===== config.mk =====
export PLATFORM = asap7
export DESIGN_NAME = lsu_ctrl
export DESIGN_NICKNAME = d
export VERILOG_FILES = /design/src/rtl/lsu_pkg.sv /design/src/rtl/lsu_decode.sv /design/src/rtl/lsu_ctrl.sv
export SDC_FILE = /design/constraint.sdc
export NUM_CORES = 1
export LEC_CHECK = 0
export BUFFER_PORTS_ARGS = -buffer_cell BUFx2_ASAP7_75t_R
export CELL_PAD_IN_SITES_DETAIL_PLACEMENT = 1
export CELL_PAD_IN_SITES_GLOBAL_PLACEMENT = 2
export CORE_ASPECT_RATIO = 0.75
export CORE_UTILIZATION = 26
export CORNER = WC
export CTS_BUF_LIST = BUFx4_ASAP7_75t_R BUFx8_ASAP7_75t_R BUFx16f_ASAP7_75t_R
export CTS_CLUSTER_SIZE = 30
export DETAILED_ROUTE_END_ITERATION = 7
export PLACE_DENSITY = 0.79
export SLEW_MARGIN = 20
export SYNTH_ARGS = -nofsm -noshare
export SYNTH_HDL_FRONTEND = slang
export SYNTH_SLANG_ARGS = --single-unit
export TNS_END_PERCENT = 5

===== constraint.sdc =====
# times in ps, capacitances in fF
create_clock -name clk -period 362 [get_ports clk]
set_input_delay 18.1 -clock clk [delete_from_list [all_inputs] [get_ports clk]]
set_output_delay 18.1 -clock clk [all_outputs]
set_load 2 [all_outputs]

===== src/rtl/lsu_pkg.sv =====
// Shared definitions for the load/store control unit: funct3 codes, dmem select codes, FSM states.
package lsu_pkg;

  localparam logic [2:0] F3_B  = 3'b000;
  localparam logic [2:0] F3_H  = 3'b001;
  localparam logic [2:0] F3_W  = 3'b010;
  localparam logic [2:0] F3_BU = 3'b100;
  localparam logic [2:0] F3_HU = 3'b101;

  localparam logic [2:0] RSEL_WORD  = 3'd0;
  localparam logic [2:0] RSEL_HALF  = 3'd1;
  localparam logic [2:0] RSEL_BYTE  = 3'd2;
  localparam logic [2:0] RSEL_UHALF = 3'd3;
  localparam logic [2:0] RSEL_UBYTE = 3'd4;

  localparam logic [1:0] WSEL_WORD = 2'd0;
  localparam logic [1:0] WSEL_HALF = 2'd1;
  localparam logic [1:0] WSEL_BYTE = 2'd2;

  typedef enum logic [1:0] {IDLE, ACCESS, RESP} state_t;

  typedef struct packed {
    logic        we;
    logic        err;
    logic [31:0] addr;
    logic [31:0] wdata;
    logic [2:0]  rsel;
    logic [1:0]  wsel;
  } req_t;

endpackage


===== src/rtl/lsu_decode.sv =====
// Combinational request decode: funct3 -> dmem selects, address alignment and error flag.
// LSU_MISALIGN_CHECK_EN: misaligned word/half accesses are rejected instead of having low bits dropped.
module lsu_decode
  import lsu_pkg::*;
#(
  parameter int MEM_AW = 13
) (
  input  logic        we,
  input  logic [2:0]  funct3,
  input  logic [31:0] addr,
  output logic [2:0]  rsel,
  output logic [1:0]  wsel,
  output logic [31:0] aligned_addr,
  output logic        err
);

  logic illegal, half, word, oor, mis;

  always_comb begin
    rsel    = RSEL_WORD;
    wsel    = WSEL_WORD;
    illegal = 1'b0;
    half    = 1'b0;
    word    = 1'b0;
    case (funct3)
      F3_B:  begin rsel = RSEL_BYTE; wsel = WSEL_BYTE; end
      F3_H:  begin rsel = RSEL_HALF; wsel = WSEL_HALF; half = 1'b1; end
      F3_W:  begin rsel = RSEL_WORD; wsel = WSEL_WORD; word = 1'b1; end
      F3_BU: begin rsel = RSEL_UBYTE; illegal = we; end
      F3_HU: begin rsel = RSEL_UHALF; illegal = we; half = 1'b1; end
      default: illegal = 1'b1;
    endcase
  end

  assign oor = |(addr >> MEM_AW);

`ifdef LSU_MISALIGN_CHECK_EN
  assign mis          = (word && addr[1:0] != 2'b00) || (half && addr[0]);
  assign aligned_addr = addr;
`else
  // Without the check the access silently lands on the containing aligned unit.
  assign mis          = 1'b0;
  assign aligned_addr = {addr[31:2], word ? 2'b00 : {addr[1], addr[0] & ~half}};
`endif

  assign err = illegal || oor || mis;

endmodule


===== src/rtl/lsu_ctrl.sv =====
// Load/store controller in front of dmem: one outstanding request, error requests skip memory.
// Optional LSU_MISALIGN_CHECK_EN enables misalignment errors (see lsu_decode).
module lsu_ctrl
  import lsu_pkg::*;
#(
  parameter int MEM_AW = 13
) (
  input  logic        clk,
  input  logic        rst_n,
  input  logic        req_valid,
  output logic        req_ready,
  input  logic        req_we,
  input  logic [2:0]  req_funct3,
  input  logic [31:0] req_addr,
  input  logic [31:0] req_wdata,
  output logic        resp_valid,
  input  logic        resp_ready,
  output logic [31:0] resp_rdata,
  output logic        resp_err,
  output logic [31:0] dmem_addr,
  output logic [31:0] dmem_dataw,
  input  logic [31:0] dmem_datar,
  output logic        dmem_wen,
  output logic [2:0]  dmem_rsel,
  output logic [1:0]  dmem_wsel
);

  state_t      state, next;
  req_t        lat;
  logic [2:0]  dec_rsel;
  logic [1:0]  dec_wsel;
  logic [31:0] dec_addr;
  logic        dec_err;
  logic        accept;

  lsu_decode #(.MEM_AW(MEM_AW)) u_dec (
    .we           (req_we),
    .funct3       (req_funct3),
    .addr         (req_addr),
    .rsel         (dec_rsel),
    .wsel         (dec_wsel),
    .aligned_addr (dec_addr),
    .err          (dec_err)
  );

  assign accept = req_valid && req_ready;

  always_comb begin
    next       = state;
    req_ready  = 1'b0;
    resp_valid = 1'b0;
    case (state)
      IDLE: begin
        req_ready = 1'b1;
        if (req_valid) next = dec_err ? RESP : ACCESS;
      end
      ACCESS: next = RESP;
      RESP: begin
        resp_valid = 1'b1;
        if (resp_ready) begin
          req_ready = 1'b1;
          next      = req_valid ? (dec_err ? RESP : ACCESS) : IDLE;
        end
      end
      default: next = IDLE;
    endcase
  end

  always_ff @(posedge clk) begin
    if (!rst_n) begin
      state <= IDLE;
      lat   <= '0;
    end else begin
      state <= next;
      if (accept) lat <= '{we: req_we, err: dec_err, addr: dec_addr, wdata: req_wdata,
                           rsel: dec_rsel, wsel: dec_wsel};
    end
  end

  // Reset gates the write strobe directly so a store caught in ACCESS never commits.
  assign dmem_wen   = (state == ACCESS) && lat.we && rst_n;
  assign dmem_addr  = lat.addr;
  assign dmem_dataw = lat.wdata;
  assign dmem_rsel  = lat.rsel;
  assign dmem_wsel  = lat.wsel;

  assign resp_err   = (state == RESP) && lat.err;
  assign resp_rdata = (state == RESP && !lat.we && !lat.err) ? dmem_datar : 32'h0;

endmodule


# [Yosys cells after proc, flatten, opt, wreduce, memory -nomap -nowiden]
# Cells that the tools add are included.
[totals] wordCells=48 regBits=73
[classes] n_eq_ne=8 muxes=15 n_reduce_logical=16 bitwise=2
[op_table] op="32-bit two-way mux" n=1
[op_table] op="19-bit OR reduction" n=1
[op_table] op="3-bit one-hot mux with 4 select lines" n=1
[op_table] op="2-bit two-way mux" n=5
[op_table] op="3-bit equality test, second input constant" n=2
[op_table] op="1-bit logical AND" n=6
[op_table] op="2-bit one-hot mux with 3 select lines" n=1
[op_table] op="1-bit two-way mux" n=4
[op_table] op="2-bit inequality test, second input constant" n=2
[op_table] op="1-bit one-hot mux with 2 select lines" n=2
[op_table] op="2-bit one-hot mux with 2 select lines" n=1
[op_table] op="2-bit OR reduction" n=2
[op_table] op="3-bit by 1-bit equality test with 1-bit output, second input constant" n=1
[op_table] op="3-bit by 2-bit equality test with 1-bit output, second input constant" n=1
[op_table] op="3-bit logical NOT" n=1
[op_table] op="3-bit OR reduction" n=1
[op_table] op="2-bit by 1-bit equality test with 1-bit output, second input constant" n=1
[op_table] op="2-bit equality test, second input constant" n=1
[op_table] op="1-bit logical NOT" n=2
[op_table] op="2-bit logical NOT" n=1
[op_table] op="2-bit AND reduction" n=1
[op_table] op="1-bit AND" n=1
[op_table] op="1-bit logical OR" n=1
[op_table] op="1-bit NOT" n=1

# [Logic depth before layout (Yosys ltp)]
# Gate-level depths: netlist of the first run.
[depth] ltp_word=8 depth_mapped=7

# [By module]
# From an unflattened synthesis of the first run, not the netlist that was laid out.
[hier_totals] hier_cells=551 area_unflattened_um2=65.610
[modules_own_cells] module="lsu_ctrl" area_per_inst_um2=61.571 n_inst=1 cells_each=500 seq_area_each_um2=21.287
[modules_own_cells] module="lsu_decode" area_per_inst_um2=4.039 n_inst=1 cells_each=51 seq_area_each_um2=0.000

# [Worst setup path before layout of the first run]
# Ideal clock, no wire load.
[synth_path] path_type="reg-to-reg" startpoint="register state[0]" endpoint="register lat (netlist bit dmem_dataw[30])" period_less_slack_ps=361.9 stages_incl_launch_ff=8 arrival_time_ps=335.1 path_buffers=3 setup_ps=26.8 slack_ps=0.1 path_cell_list="DFFHQNx1 OA21x2 BUFx12f NAND2x2 BUFx6f OR2x2 OA211x2 BUFx6f"
[synth_via] elab_chain_len=3 elab_cells_between_ends=4
[synth_lines] element="start: declaration" line="lsu_ctrl.sv:28" rtl="state_t state, next;"
[synth_lines] element="start signal: assignment" line="lsu_ctrl.sv:74" rtl="state <= next;"
[synth_lines] element="2-bit equality test / 2-bit logical NOT (equally long branches)" line="lsu_ctrl.sv:52" rtl="case (state)"
[synth_lines] element="1-bit one-hot mux with 2 select lines *" line="lsu_ctrl.sv:52"
[synth_lines] element="net req_ready" line="lsu_ctrl.sv:11" rtl="output logic req_ready,"
[synth_lines] element="1-bit logical AND *" line="lsu_ctrl.sv:46" rtl="assign accept = req_valid && req_ready;"
[synth_lines] element="end signal: assignment" line="lsu_ctrl.sv:75" rtl="if (accept) lat <= '{we: req_we, err: dec_err, addr: dec_addr, wdata: req_wdata,"
[synth_lines] element="end: declaration" line="lsu_ctrl.sv:29" rtl="req_t lat;"
# Mark *: on every way through the listed nets, which the timed path passes. The rest lies on a longest branch.
# A chain may end at the register's enable or synchronous reset.

# [Final worst setup path of the first run]
[layout_path] startpoint="register state[1]" endpoint="output port resp_rdata[2]"
[layout_via] elab_chain_len=4
[layout_lines] element="2-bit equality test" line="lsu_ctrl.sv:88" rtl="assign resp_rdata = (state == RESP && !lat.we && !lat.err) ? dmem_datar : 32'h0;"
[layout_lines] element="1-bit logical AND (2 in a row)" line="lsu_ctrl.sv:88"
[layout_lines] element="32-bit two-way mux" line="lsu_ctrl.sv:88"
[layout_lines] element="end: declaration" line="lsu_ctrl.sv:18" rtl="output logic [31:0] resp_rdata,"
# Every way passes these cells.

==> results of run 1 <==
## metal layers
layer / wire, um / vias up / share of wire
M7: 0 / - / 0
M6: 0 / 0 / 0
M5: 104 / 0 / 0.067
M4: 171 / 138 / 0.11
M3: 657 / 283 / 0.43
M2: 610 / 2227 / 0.40
M1: - / 1782 / -
## worst reg2reg max path: cells and delay by family (launching register included)
family | cells | stage delay (ps)
buf+inv | 3 | 118
flops | 1 | 92
compound gates | 2 | 86
simple gates | 2 | 72
## power by group through the flow
stage                     Sequential, mW  Combinational (mW)  Clock (mW)
after floorplan                    0.215               0.114           0
after global placement             0.215               0.108           0
after detailed placement           0.215               0.108           0
after CTS                          0.208               0.127       0.132
after global routing               0.208               0.136       0.138
final                              0.208               0.129       0.126
## cells in the mapped netlist, types with 3 or more instances
master / instances / share of area
AND3x1_ASAP7_75t_R: 6 / 0.0085
OR2x2_ASAP7_75t_R: 62 / 0.088
BUFx3_ASAP7_75t_R: 3 / 0.0043
OA21x2_ASAP7_75t_R: 9 / 0.015
AND2x2_ASAP7_75t_R: 37 / 0.052
BUFx6f_ASAP7_75t_R: 68 / 0.16
BUFx2_ASAP7_75t_R: 87 / 0.10
DFFHQNx1_ASAP7_75t_R: 73 / 0.34
OA211x2_ASAP7_75t_R: 64 / 0.12
OR4x1_ASAP7_75t_R: 7 / 0.012
AO21x1_ASAP7_75t_R: 5 / 0.0071
INVx1_ASAP7_75t_R: 76 / 0.054
## flip-flops by register name, indices dropped and copies added, names as in the netlist
name and flops:
dmem_rsel 3, state 2, dmem_wsel 2, lat 2
dmem_dataw 32, dmem_addr 32
## area by class of cell
cell class / count / area, um^2 / area share
inverter: 76 / 3.34 / 0.0445
tap: 98 / 2.86 / 0.0381
sequential: 73 / 21.3 / 0.284
multi-input combinational: 203 / 20.8 / 0.278
clock buffer: 10 / 1.24 / 0.0165
timing repair buffer: 300 / 25.0 / 0.333
clock inverter: 6 / 0.467 / 0.00622
## layout by cell type (no fill, tap or decap), drive strengths merged
master / Yosys / routed
BUF: 159 / 310
INV: 76 / 82
DFFHQN: 73 / 73
OA211: 64 / 64
OR2: 62 / 62
AND2: 38 / 38
OA21: 9 / 9
OR4: 7 / 7
AND3: 6 / 6
AO21: 5 / 5
AND4: 2 / 2
AOI21: 2 / 2
OR3: 2 / 2
NAND2: 1 / 1
XNOR2: 1 / 1
OR5: 1 / 1
NOR3: 1 / 1
OAI21: 1 / 1
AO22: 1 / 1
## cell families after synthesis
family,count (synthesis),share of synthesized area
buffers and inverters,235,0.326
xor gates and xnor gates,1,0.00260
DFF,73,0.345
and+or+nand+nor,120,0.176
AOI/OAI and AO/OA,82,0.151
## worst max-delay path by stage
| stage | end |
|---|---|
| floorplan | dmem_dataw[30] |
| global placement | dmem_addr[14] |
| detailed placement | dmem_addr[12] |
| CTS | resp_rdata[20] |
| global route | resp_rdata[27] |
| finish | resp_rdata[2] |
## timing repair
action | 4_1_cts | 5_1_grt
gates cloned | 3 | 0
hold buffers | 65 | 9
resized for setup | 79 | 9
pin swaps | 0 | 11
setup endpoints to repair | 32 | 103
setup buffers | 1 | 1
hold endpoints to repair | 61 | 10
## metrics by stage
stage	setup slack, ps	cell area [um^2]	instances
2_1_floorplan	0.0959	61.7	511
3_3_place_gp	20.0	64.2	671
3_5_place_dp	18.9	64.2	671
5_1_grt	-60.3	75.0	766
6_report	-41.6	75.0	766
4_1_cts	-42.9	73.8	756
==> summary.txt, run 1 <==
Timing
  • Worst-case setup margin in the final layout: -41.6 ps
  • Worst Tran Pin Value: 127 ps
  • Final-layout worst hold slack: 3.23 ps
  • Headroom to the max-slew limit: 0.603
  • Fin. max-slew vios: 0
  • Final setup TNS: -2684 ps
  • Final period util: 1.12
  • RSZ-0062 raised after global routing: true
  • Skew final: 5.08 ps
  • Final critical path time including I/O delays and setup: 404 ps
  • Final setup violation count: 104
  • Achievable frequency: between 2 and 2.5 GHz
  • Hold Vio Cnt, Final: 0

Drt
  • Count of vias placed by the detailed router: 4430
  • Wire length per cell: 2.01 um
  • DRT Wirelength: roughly 1500 um
  • DRC errors left: 0
  • Average via count per standard cell: a little under 6
  • Number of nets with antenna violations after detailed routing: 0
  • Count of routing violations after the opening detailed-route iteration: between 70 and 80
  • Number of optimization iterations in the first detailed-route pass: 3

Yosys
  • Net Count, Synth: 615
  • Number of instances in the synthesized netlist: around 510
  • Primary FF master, synth: DFFHQNx1_ASAP7_75t_R
  • Mean instance size in the synthesized netlist: approximately 0.12 um^2
  • Count of state elements after synthesis: 73
  • Share of flip-flops with an asynchronous set or reset after synthesis: 0
  • Yosys cell types: 23
  • Post-synthesis sequential area ratio: 0.345
  • Cell area after technology mapping: 61.7 um^2
  • Yosys synthesis warning count: 1

Placement
  • Number of port buffers: 208
  • Routability congestion estimate: ~0.55
  • Detailed placement HPWL: 1110 um

Clock network
  • Longest Clk Path Bufs: 2
  • Clock tree from TritonCTS: done
  • Clock transition at the registers of the reported paths: 37 ps
  • Source-to-sink clock delay at the later pin of the worst-skew pair: around 92 ps
  • CTS Buf Count: 9
  • Number of sinks on the clock net: 73
  • Count of H-tree levels built during CTS: 3
  • Clock Root Buffer: BUFx4_ASAP7_75t_R

Setup path
  • Crit. Startpoint: state[1]
  • Ordered list of cells on the worst path: INVx2 -> AND2x4 -> AND3x4 -> BUFx6f -> AND2x2 -> BUFx6f
  • Crit path depth: 6
  • Required time at the worst-slack endpoint: around 340 ps
  • Worst reg-to-reg path cell count: 7
  • Most prevalent standard cell on the critical path: BUFx6f_ASAP7_75t_R
  • Endpoint of the worst register-to-register path: dmem_dataw[9]
  • Minimum setup slack among reg-to-reg paths: -25 ps
  • R2r startpoint: state[1]
  • Maximum cell stage delay along the critical path: 92 ps
  • Dominant delay contributor by cell family on the critical path: simple AND/OR/NAND/NOR gates
  • Biggest fanout along the worst timing path: 8
  • Data arrival time of the critical path: 386 ps
  • Endpoint type of the worst setup path: primary output
  • Type of origin of the critical path: flop
  • Worst path bufs/invs: 3
  • Slowest cell on crit path: DFFHQNx1_ASAP7_75t_R
  • Critical path class: flop to primary output

Worst hold path
  • Worst Hold Endpoint: dmem_wsel[1]
  • Worst Hold Launch: req_valid
  • Hold path depth: 4
  • Tightest Hold Check Type: primary input to flop

Power and ir drop
  • Maximum vdd ir drop: 1.42 mV
  • Lkg Pwr: roughly 1100 nW
  • Fraction of power consumed by combinational cells: 0.279
  • Design internal power: 0.333 mW
  • Power density cells: 6180 mW/mm^2
  • Final Total Pwr: 0.463 mW
  • Clk pwr share: 0.272
  • Sequential power share: 0.449
  • Switching share of total power: 0.279
  • Switching component of the power: 0.129 mW

Floorplan
  • Count of boundary I/O pins: roughly 210
  • Area enclosed by the die boundary: 304 um^2
  • Die boundary width: 19.8 um
  • Core box area: roughly 230 um^2
  • Starting density of the core: 0.263
  • Cell Rows: 49
  • Height of the chip: 15.3 um

Run status
  • Failing checks: setup timing
  • Run status: finished with violations

Global routing
  • M4 demand-to-capacity share in global routing: 0.0392
  • Total track usage: 0.0617
  • Pin count of the biggest net entering global routing: 46
  • Leftover overflow at the end of global routing: 0
  • Global-route M2 utilization: 0.127
  • Global-route wire length before repair: 2330 um
  • Global-route track usage on M3: 0.114
  • Vias in the first global route: 4471
  • GRT busiest layer: M2

Finish
  • Net total in the final layout: 767
  • Synthesis-to-finish area growth: 21.5%
  • Antenna cell count: 0
  • Share of layout cells above drive strength 1: 0.740
  • Core occupancy in the finished layout: 0.320
  • Fillers: approximately 1400

Run
  • Reported max-cap violation count: 0
Note: power is estimated with default switching activity, not from simulation.
==> inputs of run 2 (changes only) <==
--- a/config.mk
+++ b/config.mk
@@ -9,12 +9,12 @@
 export CELL_PAD_IN_SITES_DETAIL_PLACEMENT = 1
 export CELL_PAD_IN_SITES_GLOBAL_PLACEMENT = 2
 export CORE_ASPECT_RATIO = 0.75
-export CORE_UTILIZATION = 26
+export CORE_UTILIZATION = 29
 export CORNER = WC
 export CTS_BUF_LIST = BUFx4_ASAP7_75t_R BUFx8_ASAP7_75t_R BUFx16f_ASAP7_75t_R
 export CTS_CLUSTER_SIZE = 30
 export DETAILED_ROUTE_END_ITERATION = 7
-export PLACE_DENSITY = 0.79
+export PLACE_DENSITY = 0.9
 export SLEW_MARGIN = 20
 export SYNTH_ARGS = -nofsm -noshare
 export SYNTH_HDL_FRONTEND = slang
==> constraint.sdc (replaced) <==
# times in ps, capacitances in fF
create_clock -name clk -period 400 [get_ports clk]
set_input_delay 20 -clock clk [delete_from_list [all_inputs] [get_ports clk]]
set_output_delay 20 -clock clk [all_outputs]
set_load 2 [all_outputs]
==> run 2 against run 1 <==
  * The run still ends with setup timing unresolved
  * Register-to-register slack improved by 36 ps
  * Sequential power decreased by 9.6%
  * Clock power increased by 13%
  * Largest cell class unchanged
==> summary.txt, run 2 (synthesized netlist as in run 1, its figures left out) <==
Drt
  • Number of optimization iterations in the first detailed-route pass: 4 (+1)
  • Number of nets with antenna violations after detailed routing: 0 (unchanged)
  • Wire length per cell: 2.04 um (+1.3%)
  • Count of routing violations after the opening detailed-route iteration: 79 (+1.3%)
  • DRT Wirelength: 1530 um (-1.1%)
  • DRC errors left: 0 (unchanged)
  • WL M3: 656 um (-0.15%)
  • Average via count per standard cell: 5.80 (+0.30%)
  • M2 WL: 587 um (-3.8%)
  • Count of vias placed by the detailed router: 4339 (-2.1%)
  • WL M4: 161 um (-5.8%)

Power and ir drop
  • Lkg Pwr: 1100 nW (+0.42%)
  • Switching share of total power: 0.263 (-0.0151)
  • Design internal power: 0.327 mW (-1.8%)
  • Switching component of the power: 0.117 mW (-9.0%)
  • Maximum vdd ir drop: 1.80 mV (+27%)
  • Power density cells: 5990 mW/mm^2 (-3.1%)
  • Sequential power share: 0.422 (-0.027)
  • Clk pwr share: 0.321 (+0.049)
  • Fraction of power consumed by combinational cells: 0.257 (-0.022)
  • Final Total Pwr: 0.446 mW (-3.8%)

Clock network
  • Clock Root Buffer: BUFx4_ASAP7_75t_R
  • Clock transition at the registers of the reported paths: 38 ps (about the same)
  • Clock tree from TritonCTS: done
  • CTS Buf Count: 9 (unchanged)
  • Count of H-tree levels built during CTS: 3 (unchanged)
  • Source-to-sink clock delay at the later pin of the worst-skew pair: 94 ps (about the same)
  • Number of sinks on the clock net: 73 (unchanged)
  • Longest Clk Path Bufs: 2 (unchanged)

Setup path
  • Critical path class: flop to primary output
  • Required time at the worst-slack endpoint: 380 ps (+36 ps)
  • Worst reg-to-reg path cell count: 6 (-1)
  • Biggest fanout along the worst timing path: 8 (unchanged)
  • Data arrival time of the critical path: 391 ps (+6 ps)
  • Endpoint of the worst register-to-register path: dmem_dataw[31]
  • Type of origin of the critical path: flop
  • R2r startpoint: state[1]
  • Worst path bufs/invs: 3 (unchanged)
  • Ordered list of cells on the worst path: BUFx3 -> AND2x4 -> AND3x4 -> BUFx6f -> AND2x2 -> BUFx6f
  • Most prevalent standard cell on the critical path: BUFx6f_ASAP7_75t_R
  • Minimum setup slack among reg-to-reg paths: 11 ps (+36 ps)
  • Endpoint type of the worst setup path: primary output
  • Slowest cell on crit path: DFFHQNx1_ASAP7_75t_R
  • Dominant delay contributor by cell family on the critical path: simple AND/OR/NAND/NOR gates
  • Crit. Startpoint: state[0]
  • Maximum cell stage delay along the critical path: 88 ps (-3 ps)

Timing
  • Final critical path time including I/O delays and setup: 411 ps
  • Worst-case setup margin in the final layout: -11.2 ps (+30.5 ps)
  • Final-layout worst hold slack: 7.11 ps (+3.89 ps)
  • Worst Tran Pin Value: 166 ps (+39.0 ps)
  • RSZ-0062 raised after global routing: true
  • Headroom to the max-slew limit: 0.481 (-0.122)
  • Fin. max-slew vios: 0 (unchanged)
  • Hold Vio Cnt, Final: 0 (unchanged)
  • Skew final: 6.17 ps (+1.09 ps)
  • Final setup violation count: 32 (-69%)
  • Final period util: 1.03
  • Achievable frequency: roughly 2.4 GHz
  • Final setup TNS: -286 ps (+2398 ps)

Global routing
  • Total track usage: 0.0664 (+0.00475)
  • Leftover overflow at the end of global routing: 0 (unchanged)
  • Global-route wire length before repair: 2270 um (-2.3%)
  • Vias in the first global route: 4281 (-4.2%)
  • Pin count of the biggest net entering global routing: 41 (-11%)

Floorplan
  • Count of boundary I/O pins: 209 (unchanged)
  • Cell Rows: 46 (-6.1%)
  • Height of the chip: 14.6 um (-4.6%)
  • Core box area: 209 um^2 (-11%)
  • Die boundary width: 18.8 um (-4.8%)
  • Starting density of the core: 0.296 (+0.0325)
  • Area enclosed by the die boundary: 276 um^2 (-9.2%)

Worst hold path
  • Worst Hold Endpoint: dmem_addr[24]
  • Worst Hold Launch: req_addr[24]
  • Tightest Hold Check Type: primary input to flop
  • Hold path depth: 3 (-1)

Run status
  • Failing checks: setup timing
  • Run status: finished with violations

Placement
  • Detailed placement HPWL: 1060 um (-4.4%)
  • Standard cell area after detailed placement: 63.8 um^2 (-0.75%)
  • Number of port buffers: 208 (unchanged)
  • Routability congestion estimate: 0.555 (+1.4%)

Finish
  • Fillers: 1266 (-9.4%)
  • Synthesis-to-finish area growth: 20.6%
  • Most used cells in the layout excluding fill and tap cells: BUFx2_ASAP7_75t_R, INVx1_ASAP7_75t_R, DFFHQNx1_ASAP7_75t_R
  • Commonest non-fill, non-tap cell in the layout: BUFx2_ASAP7_75t_R
  • Share of layout cells above drive strength 1: 0.735 (-0.00476)
  • Antenna cell count: 0 (unchanged)
  • Finished Cell Area: 74.4 um^2 (-0.76%)
  • Net total in the final layout: 755 (-1.6%)

Run
  • Reported max-cap violation count: 0 (unchanged)
-- run 2: routing by layer --
metal / vias up / part of all wire / global-route usage
M7: - / 0 / 0
M6: 0 / 0 / 0
M5: 0 / 0.079 / 0.0333
M4: 135 / 0.11 / 0.0400
M3: 292 / 0.43 / 0.120
M2: 2154 / 0.38 / 0.135
M1: 1758 / - / -
-- run 2: worst min-delay path, cell delays in order --
cell                 delay, ps
BUFx2_ASAP7_75t_R           21
OR2x2_ASAP7_75t_R           25
OA211x2_ASAP7_75t_R         31
-- run 2: layout make-up --
class / instances / area (um^2) / share of cell area
Timing Repair Buffer: 288 / 24.1 / 0.323
Sequential cell: 73 / 21.3 / 0.286
Multi-Input combinational cell: 203 / 20.8 / 0.279
Inverter: 76 / 3.34 / 0.0449
Tap cell: 92 / 2.68 / 0.0361
Clock buffer: 13 / 1.98 / 0.0266
Clock inverter: 3 / 0.262 / 0.00353
-- run 2: what timing repair did --
| action | in CTS | in global routing |
|---|---|---|
| hold buffers | 46 | 20 |
| endpoints found under the hold margin | 40 | 20 |
| endpoints found under the setup margin | 32 | 47 |
| resized for setup | 81 | 6 |
| cloned | 3 | 0 |
| setup buffers | 3 | 0 |
-- run 2: worst max-delay path by stage --
stage	to	cells past startpoint	slack (ps)
after floorplan	dmem_dataw[30]	7	38
after global placement	dmem_addr[22]	5	42
after detailed placement	resp_rdata[11]	6	36
after CTS	resp_rdata[12]	6	-15
after global routing	resp_rdata[12]	6	-29
final	resp_rdata[8]	6	-11
-- run 2: power groups by stage --
stage / clock (mW) / sequential [mW] / combinational (mW)
after CTS: 0.146 / 0.188 / 0.112
after global placement: 0 / 0.195 / 0.0967
after floorplan: 0 / 0.194 / 0.103
after detailed placement: 0 / 0.195 / 0.0971
final: 0.143 / 0.188 / 0.114
after global routing: 0.152 / 0.189 / 0.120
-- run 2: stage by stage --
| step | setup slack, ps | utilization | std cells |
|---|---|---|---|
| after detailed placement | 36.5 | 0.306 | 660 |
| after global placement | 42.4 | 0.306 | 660 |
| after floorplan | 38.1 | - | 511 |
| final | -11.2 | 0.357 | 748 |
| after global routing | -29.0 | 0.357 | 748 |
| after CTS | -15.3 | 0.348 | 728 |
==> inputs of run 3 (changes only) <==
--- a/config.mk
+++ b/config.mk
@@ -5,7 +5,7 @@
 export SDC_FILE = /design/constraint.sdc
 export NUM_CORES = 1
 export LEC_CHECK = 0
-export BUFFER_PORTS_ARGS = -buffer_cell BUFx2_ASAP7_75t_R
+export BUFFER_PORTS_ARGS = -buffer_cell BUFx4_ASAP7_75t_R
 export CELL_PAD_IN_SITES_DETAIL_PLACEMENT = 1
 export CELL_PAD_IN_SITES_GLOBAL_PLACEMENT = 2
 export CORE_ASPECT_RATIO = 0.75
==> run 3 against run 2 <==
  * The run still ends with setup timing unresolved
  * Die area stayed put
  * Combinational power is 12% higher
  * Sequential share of layout area decreased by 0.82 points
  * Largest cell class unchanged
==> summary.txt, run 3 (synthesized netlist as in run 1, its figures left out) <==
Run status
  • Run status: finished with violations
  • Failing checks: setup timing

Drt
  • WL M4: 167 um (+3.7%)
  • M2 WL: 550 um (-6.3%)
  • DRT Wirelength: 1510 um (-0.98%)
  • Wire length per cell: 2.18 um (+6.9%)
  • Average via count per standard cell: 6.01 (+3.7%)
  • WL M3: 673 um (+2.6%)
  • Top Metal Used: M5
  • Count of vias placed by the detailed router: 4168 (-3.9%)
  • Number of optimization iterations in the first detailed-route pass: 4 (unchanged)
  • DRC errors left: 0 (unchanged)
  • Number of nets with antenna violations after detailed routing: 0 (unchanged)
  • Count of routing violations after the opening detailed-route iteration: 108 (+37%)

Setup path
  • Biggest fanout along the worst timing path: 8 (unchanged)
  • Type of origin of the critical path: flop
  • Dominant delay contributor by cell family on the critical path: simple AND/OR/NAND/NOR gates
  • Most prevalent standard cell on the critical path: AND2x4_ASAP7_75t_R
  • Slowest cell on crit path: DFFHQNx1_ASAP7_75t_R
  • Worst path bufs/invs: 3 (unchanged)
  • Data arrival time of the critical path: 398 ps (+6 ps)
  • Endpoint type of the worst setup path: primary output
  • Maximum cell stage delay along the critical path: 88 ps (about the same)
  • Ordered list of cells on the worst path: BUFx3 -> AND2x4 -> AND3x4 -> BUFx12f -> AND2x4 -> BUFx6f
  • Required time at the worst-slack endpoint: 380 ps (about the same)
  • Critical path class: flop to primary output

Placement
  • Pre-CTS setup slack: 27.6 ps (-8.87 ps)
  • Number of port buffers: 208 (unchanged)
  • Detailed placement HPWL: 1130 um (+6.4%)
  • Routability congestion estimate: 0.563 (+1.4%)

Floorplan
  • Count of boundary I/O pins: 209 (unchanged)
  • Starting density of the core: 0.296 (unchanged)
  • Height of the chip: 14.6 um (unchanged)
  • Die boundary width: 18.8 um (unchanged)
  • Cell Rows: 46 (unchanged)
  • Core box area: 209 um^2 (unchanged)
  • Area enclosed by the die boundary: 276 um^2 (unchanged)

Finish
  • Net total in the final layout: 700 (-7.3%)
  • Antenna cell count: 0 (unchanged)
  • Fillers: 1205 (-4.8%)
  • Most used cells in the layout excluding fill and tap cells: BUFx4_ASAP7_75t_R, INVx1_ASAP7_75t_R, DFFHQNx1_ASAP7_75t_R
  • Synthesis-to-finish area growth: 24.1%
  • Commonest non-fill, non-tap cell in the layout: BUFx4_ASAP7_75t_R
  • Share of layout cells above drive strength 1: 0.710 (-0.0243)

Global routing
  • Vias in the first global route: 4277 (-0.093%)
  • Pin count of the biggest net entering global routing: 74 (+80%)
  • Global-route wire length before repair: 2270 um (unchanged)
  • Leftover overflow at the end of global routing: 0 (unchanged)
  • Total track usage: 0.0663 (-0.000124)

Clock network
  • Count of H-tree levels built during CTS: 3 (unchanged)
  • Number of sinks on the clock net: 73 (unchanged)
  • Clock Root Buffer: BUFx4_ASAP7_75t_R
  • Clock transition at the registers of the reported paths: 38 ps (about the same)
  • CTS Buf Count: 9 (unchanged)
  • Longest Clk Path Bufs: 2 (unchanged)
  • Clock tree from TritonCTS: done
  • Source-to-sink clock delay at the later pin of the worst-skew pair: 93 ps (about the same)

Run
  • Reported max-cap violation count: 0 (unchanged)

Timing
  • Worst Tran Pin Value: 176 ps (+9.75 ps)
  • Final setup violation count: 32 (unchanged)
  • RSZ-0062 raised after global routing: true
  • Hold Vio Cnt, Final: 0 (unchanged)
  • Final critical path time including I/O delays and setup: 418 ps (+6.35 ps)
  • Final setup TNS: -507 ps (-221 ps)
  • Final-layout worst hold slack: 12.3 ps (+5.18 ps)
  • Worst-case setup margin in the final layout: -17.5 ps (-6.35 ps)
  • Final period util: 1.04 (+0.0159)
  • Headroom to the max-slew limit: 0.451 (-0.0305)
  • Skew final: 6.20 ps (+0.0314 ps)
  • Fin. max-slew vios: 0 (unchanged)
  • Achievable frequency: 2.40 GHz (-1.5%)

Power and ir drop
  • Final Total Pwr: 0.423 mW (-5.1%)
  • Lkg Pwr: 1250 nW (+14%)
  • Power density cells: 5520 mW/mm^2 (-7.8%)
  • Maximum vdd ir drop: 1.46 mV (-19%)

Worst hold path
  • Tightest Hold Check Type: primary input to flop
[run 3: cell count changes in the layout (fill, tap and decap cells not counted), moves of 4 or more]
cell,delta
BUFx2_ASAP7_75t_R,-229
AND2x2_ASAP7_75t_R,-27
BUFx12f_ASAP7_75t_R,+4
BUFx4_ASAP7_75t_R,+176
BUFx4f_ASAP7_75t_R,+6
AND2x4_ASAP7_75t_R,+26
BUFx6f_ASAP7_75t_R,-12
[run 3: repair_timing]
action / CTS / global route
pin swaps: 0 / 5
resized for setup: 84 / 31
setup endpoints to repair: 32 / 89
endpoints found under the hold margin: 6 / 2
setup buffers: 2 / 1
hold buffers: 11 / 2
cloned: 3 / 0
[run 3: path summary, 6_finish.rpt]
kind,from,endpoint,slack [ps],cells past startpoint
setup / recovery,state[0],resp_rdata[24],-18,6
hold / removal,req_addr[6],dmem_addr[6],12,3
setup reg to reg,state[1],dmem_addr[5],14,6
hold reg to reg,dmem_wsel[0],dmem_wsel[0],97,2
[run 3: power by group]
group	switching, mW	total (mW)	leakage (nW)	internal (mW)
Sequential	0.00371	0.188	206	0.184
Combinational	0.0486	0.128	1020	0.0789
Clock	0.0646	0.106	25.0	0.0415
Total	0.117	0.423	1250	0.305
[run 3: worst register-to-register path, stage by stage, from the launching register on]
cell and delay, ps:
DFFHQNx1_ASAP7_75t_R 95, BUFx2_ASAP7_75t_R 44, OA21x2_ASAP7_75t_R 55, NAND2x2_ASAP7_75t_R 27, BUFx5_ASAP7_75t_R 57, OR2x2_ASAP7_75t_R 50
OA211x2_ASAP7_75t_R 38
[run 3: final cells by class]
type / count / area, um^2 / share of cell area
Clock buffer: 10 / 1.02 / 0.0133
Clock inverter: 6 / 0.525 / 0.00685
Inverter: 76 / 3.34 / 0.0436
Multi-Input combinational cell: 203 / 22.4 / 0.292
Sequential cell: 73 / 21.3 / 0.278
Tap cell: 92 / 2.68 / 0.0350
Timing Repair Buffer: 233 / 25.4 / 0.331
[run 3: metal layers]
metal	track usage	up-vias
M1	-	1648
M2	0.128	2106
M3	0.123	277
M4	0.0427	137
M5	0.0337	0
M6	0	0
M7	0	-
[run 3: metrics by stage]
stage / util / std cells / area, um^2
floorplan: - / 511 / 61.7
global placement: 0.333 / 658 / 69.5
detailed placement: 0.333 / 658 / 69.5
CTS: 0.359 / 690 / 74.9
global route: 0.367 / 693 / 76.6
finish: 0.367 / 693 / 76.6
